==> src/rtl/mem_access_unit.sv <==
// mem_access_unit: MEM-stage load/store engine driving a word-wide RAM
// over req/gnt/rvalid; byte and half stores are read-modify-write.
module mem_access_unit #(
    parameter int ADDR_W = 10
) (
    input  logic              clk,
    input  logic              reset_n,
    input  logic              op_valid,
    input  logic              MemRead,
    input  logic              MemWrite,
    input  logic [1:0]        trunkMode,
    input  logic              sinSigno,
    input  logic [31:0]       addr,
    input  logic [31:0]       wdata,
    output logic              stall,
    output logic              done,
    output logic [31:0]       rdata,
    output logic              err,
    output logic              mem_req,
    output logic              mem_we,
    output logic [ADDR_W-1:0] mem_addr,
    output logic [31:0]       mem_wdata,
    input  logic              mem_gnt,
    input  logic              mem_rvalid,
    input  logic [31:0]       mem_rdata
);

    typedef enum logic [2:0] {
        S_IDLE,
        S_RD,
        S_RWAIT,
        S_WR,
        S_DONE
    } state_t;

    state_t            r_state;
    state_t            w_next;

    logic              r_store;
    logic [1:0]        r_mode;
    logic              r_uns;
    logic [1:0]        r_off;
    logic [15:0]       r_wdata;
    logic [31:0]       r_rdata;
    logic [31:0]       r_mem_wdata;
    logic [ADDR_W-1:0] r_mem_addr;
    logic              r_err;

    logic              w_accept;
    logic              w_bad;
    logic              w_word_st;
    logic [31:0]       w_ext;
    logic [31:0]       w_merged;
    logic              w_unused;

    assign w_unused  = ^addr[31:ADDR_W+2];
    assign w_accept  = op_valid & (MemRead | MemWrite) & (r_state == S_IDLE);
    assign w_word_st = MemWrite & (trunkMode == 2'b00);
    assign w_bad     = (MemRead & MemWrite)
                     | (trunkMode == 2'b11)
                     | ((trunkMode == 2'b01) & addr[0])
                     | ((trunkMode == 2'b00) & (addr[1:0] != 2'b00));

    always_ff @(posedge clk or negedge reset_n) begin
        if (!reset_n) begin
            r_state <= S_IDLE;
        end else begin
            r_state <= w_next;
        end
    end

    always_comb begin
        w_next = r_state;
        unique case (r_state)
            S_IDLE: begin
                if (w_accept) begin
                    if (w_bad) begin
                        w_next = S_DONE;
                    end else if (w_word_st) begin
                        w_next = S_WR;
                    end else begin
                        w_next = S_RD;
                    end
                end
            end
            S_RD:    if (mem_gnt) w_next = S_RWAIT;
            S_RWAIT: if (mem_rvalid) w_next = r_store ? S_WR : S_DONE;
            S_WR:    if (mem_gnt) w_next = S_DONE;
            S_DONE:  w_next = S_IDLE;
            default: w_next = S_IDLE;
        endcase
    end

    // Lane extraction for loads and lane replacement for sub-word stores
    always_comb begin
        w_ext    = mem_rdata;
        w_merged = mem_rdata;
        unique case (r_mode)
            2'b01: begin
                w_ext = {16'b0, mem_rdata[{r_off[1], 4'b0000} +: 16]};
                if (!r_uns) w_ext[31:16] = {16{w_ext[15]}};
                w_merged[{r_off[1], 4'b0000} +: 16] = r_wdata;
            end
            2'b10: begin
                w_ext = {24'b0, mem_rdata[{r_off, 3'b000} +: 8]};
                if (!r_uns) w_ext[31:8] = {24{w_ext[7]}};
                w_merged[{r_off, 3'b000} +: 8] = r_wdata[7:0];
            end
            default: begin
            end
        endcase
    end

    always_ff @(posedge clk or negedge reset_n) begin
        if (!reset_n) begin
            r_store     <= 1'b0;
            r_mode      <= 2'b00;
            r_uns       <= 1'b0;
            r_off       <= 2'b00;
            r_wdata     <= 16'b0;
            r_rdata     <= 32'b0;
            r_mem_wdata <= 32'b0;
            r_mem_addr  <= '0;
            r_err       <= 1'b0;
        end else begin
            if (w_accept) begin
                r_store     <= MemWrite;
                r_mode      <= trunkMode;
                r_uns       <= sinSigno;
                r_off       <= addr[1:0];
                r_wdata     <= wdata[15:0];
                r_mem_addr  <= addr[ADDR_W+1:2];
                r_mem_wdata <= wdata;
                if (w_bad) r_err <= 1'b1;
            end
            if ((r_state == S_RWAIT) && mem_rvalid) begin
                if (r_store) begin
                    r_mem_wdata <= w_merged;
                end else begin
                    r_rdata <= w_ext;
                    r_err   <= 1'b0;
                end
            end
            if ((r_state == S_WR) && mem_gnt) r_err <= 1'b0;
        end
    end

    assign mem_req   = (r_state == S_RD) | (r_state == S_WR);
    assign mem_we    = (r_state == S_WR);
    assign mem_addr  = r_mem_addr;
    assign mem_wdata = r_mem_wdata;
    assign done      = (r_state == S_DONE);
    assign err       = r_err;
    assign rdata     = r_rdata;
    assign stall     = w_accept | (r_state == S_RD) | (r_state == S_RWAIT)
                     | (r_state == S_WR);

endmodule

==> config.mk <==
export PLATFORM = ihp-sg13g2
export DESIGN_NAME = mem_access_unit
export DESIGN_NICKNAME = d
export VERILOG_FILES = /design/src/rtl/mem_access_unit.sv
export SDC_FILE = /design/constraint.sdc
export NUM_CORES = 1
export LEC_CHECK = 0
export ABC_AREA = 1
export ABC_CLOCK_PERIOD_IN_PS = 1200
export BUFFER_PORTS_ARGS = -buffer_cell sg13g2_buf_2
export CAP_MARGIN = 20
export CORE_MARGIN = 20
export CORE_UTILIZATION = 30
export DETAILED_ROUTE_END_ITERATION = 8
export HOLD_SLACK_MARGIN = 0.03
export SLEW_MARGIN = 25
export SYNTH_ARGS = -nofsm -noshare
export SYNTH_HDL_FRONTEND = slang
export SYNTH_SLANG_ARGS = --single-unit
==> constraint.sdc <==
create_clock -name clk -period 1.2 [get_ports clk]
set_input_delay 0.06 -clock clk [delete_from_list [all_inputs] [get_ports clk]]
set_output_delay 0.06 -clock clk [all_outputs]
set_load 0.03 [all_outputs]
==> impl_metrics.env, run 1 <==
export IMPL_cap_violations=0
export IMPL_dp_cells=1110
export IMPL_power_switching_mw=6.97
export IMPL_final_cell_mix="buf_2, nand2_1, nor2_1"
export IMPL_hold_start="mem_rdata[16]"
export IMPL_slew_violations=0
export IMPL_cts_tree="built"
export IMPL_vias=6847
export IMPL_hold_path_class="in -> reg"
export IMPL_synth_flop_cell="dfrbpq_1"
export IMPL_cts_max_path_buffers=2
export IMPL_wl_per_cell_um=28.5
export IMPL_finalClockSkew_ns=0.0259
export IMPL_antenna_found_initial=0
export IMPL_crit_start="r_state[1]$_DFFE_PN0P_"
export IMPL_wl_metal3_mm=15.4
export IMPL_syn_avg_cell_area_sq_um=13.3
export IMPL_pwr_share_comb_pct=45.7
export IMPL_cts_root_buffer="buf_8"
export IMPL_insertion_delay_ns=0.32
export IMPL_htree_levels=4
export IMPL_dpl_hpwl_mm=27.4
export IMPL_n_antenna_cell=0
export IMPL_final_min_clock_period_ns=1.18
export IMPL_worstMarginPinSlew_ns=0.245
export IMPL_fillers=2330
export IMPL_ys_types=26
export IMPL_ir_worst_vdd_mv=60.8
export IMPL_ys_warn_count=1
export IMPL_layout_commonest_cell="buf_2"
export IMPL_syn_cell_area_sq_um=11500
export IMPL_taps=0
export IMPL_hold_viol=0
export IMPL_die_y_um=236
export IMPL_multiInputGateArea_sq_um=6020
export IMPL_violations="fanout limit"
export IMPL_intPower_mw=12.5
export IMPL_drive_gt1_share_pct=32.8
export IMPL_grt_pass1_wl_mm=49.0
export IMPL_numCtsBuffers=17
export IMPL_syn_nets=971
export IMPL_synth_cells=865
export IMPL_clkPwrFrac_pct=15.9
export IMPL_firstDrtPassIters=5
export IMPL_reg2reg_from="r_state[1]$_DFFE_PN0P_"
export IMPL_viasPerCell=5.62
export IMPL_worst_slack_ns=0.0171
export IMPL_drc=0
export IMPL_final_util_pct=44.1
export IMPL_dieArea_sq_um=55600
export IMPL_cts_sinks=100
export IMPL_ios=185
export IMPL_power_switching_share_pct=35.7
export IMPL_crit_required_ns=1.37
export IMPL_grt_pass1_vias=6876
export IMPL_ys_ff_latch=100
export IMPL_fp_row_count=51
export IMPL_port_buffers=164
export IMPL_fin_crit_sh_pct=98.6
export IMPL_seqPwrFrac_pct=38.5
export IMPL_fin_nets=1315
export IMPL_drtIter0Drc=381
export IMPL_worstSetupEndpointType="flip-flop"
export IMPL_powerDensity_nw_per_um2=1170
export IMPL_power_leakage_nw=1440
export IMPL_routed_wl_mm=34.7
export IMPL_antenna_left=0
export IMPL_metal2_length_mm=18.2
export IMPL_instances_no_fill=1219
export IMPL_grtUsageTotal_pct=7.93
export IMPL_fp_dieW_um=236
export IMPL_crit_type="reg -> reg"
export IMPL_finalSetupViolCount=0
export IMPL_status="finished, violations left"
export IMPL_clk_pin_slew_worst_paths_ns=0.03
export IMPL_initial_utilization_pct=30.5
export IMPL_rsz0062_at_grt="true"
export IMPL_worstPathMaxFanout=6
export IMPL_worstPathArrival_ns=1.36
export IMPL_placed_area_sq_um=13600
export IMPL_fp_coreArea_sq_um=37700
export IMPL_max_freq_ghz=0.845
export IMPL_relSlewSlack_pct=90.2
export IMPL_synth_seq_area_share_pct=42.6
export IMPL_fin_area_sq_um=16600
export IMPL_start_kind="flip-flop"
export IMPL_grt_max_degree=17
export IMPL_metal4_length_mm=1.11
export IMPL_dp_slack_ns=-0.0138
export IMPL_overflow=0
export IMPL_regArea_sq_um=4910
export IMPL_routabilityCongestion=0.535
export IMPL_drv_fanout=1
export IMPL_syn2layout_area_growth_pct=44.6
==> cell type report <==
class	instances	area share (%)
multi-input cells	660	36.3
flip-flops and latches	100	29.5
repair buffers	377	27.2
clock buffers	17	4.51
inverters	53	2.12
clock inverters	12	0.393
==> registers in the layout, summed over array words and instances (netlist names) <==
name,count
mem_wdata,32
rdata,32
r_wdata,16
mem_addr,10
r_state,3
r_mode,2
r_off,2
err,1
r_store,1
r_uns,1
==> what timing repair did <==
item	4_1_cts	5_1_grt
setup buffers	0	22
pin swaps	0	36
hold buffers	44	14
resized for setup	6	172
endpoints found under the setup margin	10	73
hold endpoints to repair	49	13
==> final timing paths <==
kind,endpoint,slack (ns),cells past startpoint
max,mem_wdata[0]$_DFF_PN0_,0.02,9
min,rdata[16]$_DFFE_PN0P_,0.06,3
max reg2reg,mem_wdata[0]$_DFF_PN0_,0.02,9
min reg2reg,err$_DFF_PN0_,0.28,2
max in group asynchronous,mem_addr[0]$_DFFE_PN0P_,0.28,5
min in group asynchronous,r_wdata[4]$_DFFE_PN0P_,0.41,2
==> metal layers <==
metal	part of all wire, %	vias up	track usage [%]
Metal1	-	3559	-
Metal2	52	3097	19.5
Metal3	44	189	12.9
Metal4	3.2	2	0.0237
Metal5	0.0029	-	0
==> cells in the mapped netlist, types with 10 or more instances <==
cell type  count  area (sq um)
nand2_1      187          1360
nor2_1       156          1130
dfrbpq_1     100          4900
a21oi_1       60           544
o21ai_1       56           508
nor2b_1       51           463
inv_1         48           261
nor3_1        48           435
nand3_1       45           408
buf_2         18           163
buf_4         18           261
a21oi_2       10           145
mux2_1        10           181
==> worst max-delay path: stages (launching register included) <==
cell and delay (ns):
dfrbpq_2 0.21, inv_4 0.04, nor3_2 0.14, nand2_2 0.10, nor2_2 0.09, buf_8 0.11, buf_16 0.07, nand3_1 0.09
nor2b_1 0.11, nor2_1 0.07
==> per-stage QoR <==
stage | power [mW] | hold WS [ns] | setup TNS (ns)
after floorplan | 12.3 | 0.157 | 0
after global placement | 15.0 | 0.239 | 0
after detailed placement | 15.1 | 0.243 | -0.0138
after CTS | 18.4 | 0.0300 | 0
after global routing | 20.6 | 0.0332 | -3.65
final | 19.5 | 0.0633 | 0
==> logic make-up (layout without fill, tap and decap cells) <==
logic type / Yosys count / in the layout / share of synthesized area, %
AND/OR/NAND/NOR: 515 / 515 / 35.7
AO/OA/AOI/OAI: 135 / 135 / 11.4
buffers and inverters: 105 / 459 / 8.73
flip-flops: 100 / 100 / 42.6
multiplexers: 10 / 10 / 1.58
==> power groups by stage <==
| stage | sequential, mW | combinational [mW] | clock (mW) |
|---|---|---|---|
| 3_5_place_dp | 7.46 | 7.65 | 0 |
| 3_3_place_gp | 7.44 | 7.59 | 0 |
| 4_1_cts | 7.43 | 7.79 | 3.16 |
| 6_report | 7.51 | 8.91 | 3.10 |
| 5_1_grt | 7.63 | 9.68 | 3.33 |
| 2_1_floorplan | 8.40 | 3.88 | 0 |
Power figures use the tool's default switching activity.
==> inputs of run 2 (changes only) <==
--- a/config.mk
+++ b/config.mk
@@ -6,11 +6,12 @@
 export NUM_CORES = 1
 export LEC_CHECK = 0
 export ABC_AREA = 1
-export ABC_CLOCK_PERIOD_IN_PS = 1200
+export ABC_CLOCK_PERIOD_IN_PS = 1300
 export BUFFER_PORTS_ARGS = -buffer_cell sg13g2_buf_2
 export CAP_MARGIN = 20
 export CORE_MARGIN = 20
 export CORE_UTILIZATION = 30
+export CTS_CLUSTER_DIAMETER = 30
 export DETAILED_ROUTE_END_ITERATION = 8
 export HOLD_SLACK_MARGIN = 0.03
 export SLEW_MARGIN = 25
==> constraint.sdc (replaced) <==
create_clock -name clk -period 1.3 [get_ports clk]
set_input_delay 0.065 -clock clk [delete_from_list [all_inputs] [get_ports clk]]
set_output_delay 0.065 -clock clk [all_outputs]
set_load 0.03 [all_outputs]
==> impl_metrics.env, run 2 (synthesized netlist as in run 1, its figures left out) <==
export IMPL_grt_max_degree=17
export IMPL_numCtsBuffers=17
export IMPL_cts_tree="built"
export IMPL_seqPwrFrac_pct=40.9
export IMPL_drc=0
export IMPL_layout_commonest_cell="buf_2"
export IMPL_fp_dieW_um=236
export IMPL_vias=6618
export IMPL_reg2reg_from="r_state[1]$_DFFE_PN0P_"
export IMPL_drive_gt1_share_pct=22.0
export IMPL_grt_use_metal4_pct=0.261
export IMPL_cp_slowest_cell="nor3_1"
export IMPL_viasPerCell=5.64
export IMPL_drtIter0Drc=353
export IMPL_cts_sinks=100
export IMPL_r2r_end="rdata[6]$_DFFE_PN0P_"
export IMPL_htree_levels=4
export IMPL_relSlewSlack_pct=90.5
export IMPL_status="finished, violations left"
export IMPL_dieArea_sq_um=55600
export IMPL_cap_violations=0
export IMPL_worstMarginPinSlew_ns=0.238
export IMPL_worstPathMaxFanout=6
export IMPL_final_cell_mix="buf_2, nand2_1, nor2_1"
export IMPL_cp_common_cell="buf_1"
export IMPL_clkPwrFrac_pct=17.0
export IMPL_grt_pass1_vias=6902
export IMPL_port_buffers=164
export IMPL_fp_row_count=51
export IMPL_pwr_share_comb_pct=42.1
export IMPL_insertion_delay_ns=0.30
export IMPL_fp_coreArea_sq_um=37700
export IMPL_power_leakage_nw=1500
export IMPL_gr_usage_metal3_pct=13.1
export IMPL_hold_viol=0
export IMPL_die_y_um=236
export IMPL_crit_required_ns=1.48
export IMPL_slew_violations=0
export IMPL_powerDensity_nw_per_um2=1120
export IMPL_n_antenna_cell=0
export IMPL_reg2reg_slack_ns=0.06
export IMPL_antenna_left=0
export IMPL_initial_utilization_pct=30.5
export IMPL_crit_type="reg -> reg"
export IMPL_rsz0062_at_grt="false"
export IMPL_wl_per_cell_um=28.1
export IMPL_start_kind="flip-flop"
export IMPL_max_stage_delay_ns=0.23
export IMPL_routed_wl_mm=33.0
export IMPL_use_metal2_pct=18.7
export IMPL_worstSetupEndpointType="flip-flop"
export IMPL_crit_chain="inv_1, nor3_2, buf_1, nand3_1, buf_4, buf_1, nor3_1, nor2_1"
export IMPL_worstPathArrival_ns=1.42
export IMPL_cp_num_buf_inv=4
export IMPL_ios=185
export IMPL_fin_area_sq_um=15000
export IMPL_hold_path_class="in -> async"
export IMPL_grt_busiest_layer="Metal2"
export IMPL_clk_pin_slew_worst_paths_ns=0.03
export IMPL_cts_max_path_buffers=2
export IMPL_violations="fanout limit"
export IMPL_fin_crit_sh_pct=95.7
export IMPL_drv_fanout=1
export IMPL_fin_tns_setup_ns=0
export IMPL_fin_nets=1270
export IMPL_grt_pass1_wl_mm=48.5
export IMPL_cp_top_family="simple AND/OR/NAND/NOR gates"
export IMPL_dpl_hpwl_mm=27.2
export IMPL_cts_root_buffer="buf_8"
export IMPL_total_power_mw=16.8
export IMPL_placed_area_sq_um=13400
export IMPL_syn2layout_area_growth_pct=30.5
export IMPL_antenna_found_initial=0
export IMPL_power_switching_share_pct=35.7
export IMPL_firstDrtPassIters=5
export IMPL_routabilityCongestion=0.520
export IMPL_finalSetupViolCount=0
export IMPL_taps=0
export IMPL_finalClockSkew_ns=0.00740
export IMPL_overflow=0
export IMPL_final_util_pct=39.8
export IMPL_reg2regPathDepth=8
export IMPL_ir_worst_vdd_mv=54.3
export IMPL_power_switching_mw=5.98
export IMPL_max_freq_ghz=0.804
export IMPL_intPower_mw=10.8
export IMPL_grtUsageTotal_pct=7.87
export IMPL_final_min_clock_period_ns=1.24
-- run 2: per-layer routing --
layer / share of wire [%] / wire, um / vias to the layer above
Metal2: 51 / 16900 / 2986
Metal5: 0.052 / 17 / -
Metal1: - / - / 3467
Metal3: 46 / 15100 / 163
Metal4: 3.0 / 976 / 2
-- run 2: power by group through the flow --
stage	registers [mW]	logic [mW]	clock network (mW)
finish	6.85	7.06	2.84
global route	6.98	7.77	3.01
CTS	6.86	7.06	2.90
detailed placement	6.89	6.94	0
global placement	6.86	6.90	0
floorplan	7.76	3.58	0
-- run 2: worst max path at each step --
stage | startpoint | end | slack, ns | cells past startpoint
finish | r_state[1]$_DFFE_PN0P_ | rdata[6]$_DFFE_PN0P_ | 0.06 | 8
global route | r_state[1]$_DFFE_PN0P_ | rdata[6]$_DFFE_PN0P_ | 0.004 | 8
CTS | MemWrite | mem_wdata[1]$_DFF_PN0_ | 0.05 | 12
detailed placement | r_state[1]$_DFFE_PN0P_ | rdata[6]$_DFFE_PN0P_ | 0.08 | 8
global placement | MemWrite | mem_wdata[21]$_DFF_PN0_ | 0.07 | 10
floorplan | r_state[1]$_DFFE_PN0P_ | err$_DFF_PN0_ | 0.29 | 4
-- run 2: final cells by class --
class	instances	area, sq um
Clock buffer	17	749
Clock inverter	12	65.3
Fill cell	2459	22700
Inverter	53	316
Multi-Input combinational cell	660	5610
Sequential cell	100	4900
Timing Repair Buffer	332	3360
-- run 2: through the flow --
step / std cells / setup slack, ns / hold slack, ns
2_1_floorplan: 865 / 0.289 / 0.162
3_3_place_gp: 1102 / 0.0683 / 0.242
3_5_place_dp: 1102 / 0.0803 / 0.249
4_1_cts: 1173 / 0.0458 / 0.0332
5_1_grt: 1174 / 0.00353 / 0.0376
6_report: 1174 / 0.0562 / 0.0508
-- run 2: timing repair --
| item | 4_1_cts | 5_1_grt |
|---|---|---|
| endpoints found under the setup margin | 0 | 25 |
| gates resized for setup | 0 | 6 |
| hold endpoints to repair | 46 | 0 |
| setup buffers | 0 | 1 |
| hold buffers | 42 | 0 |
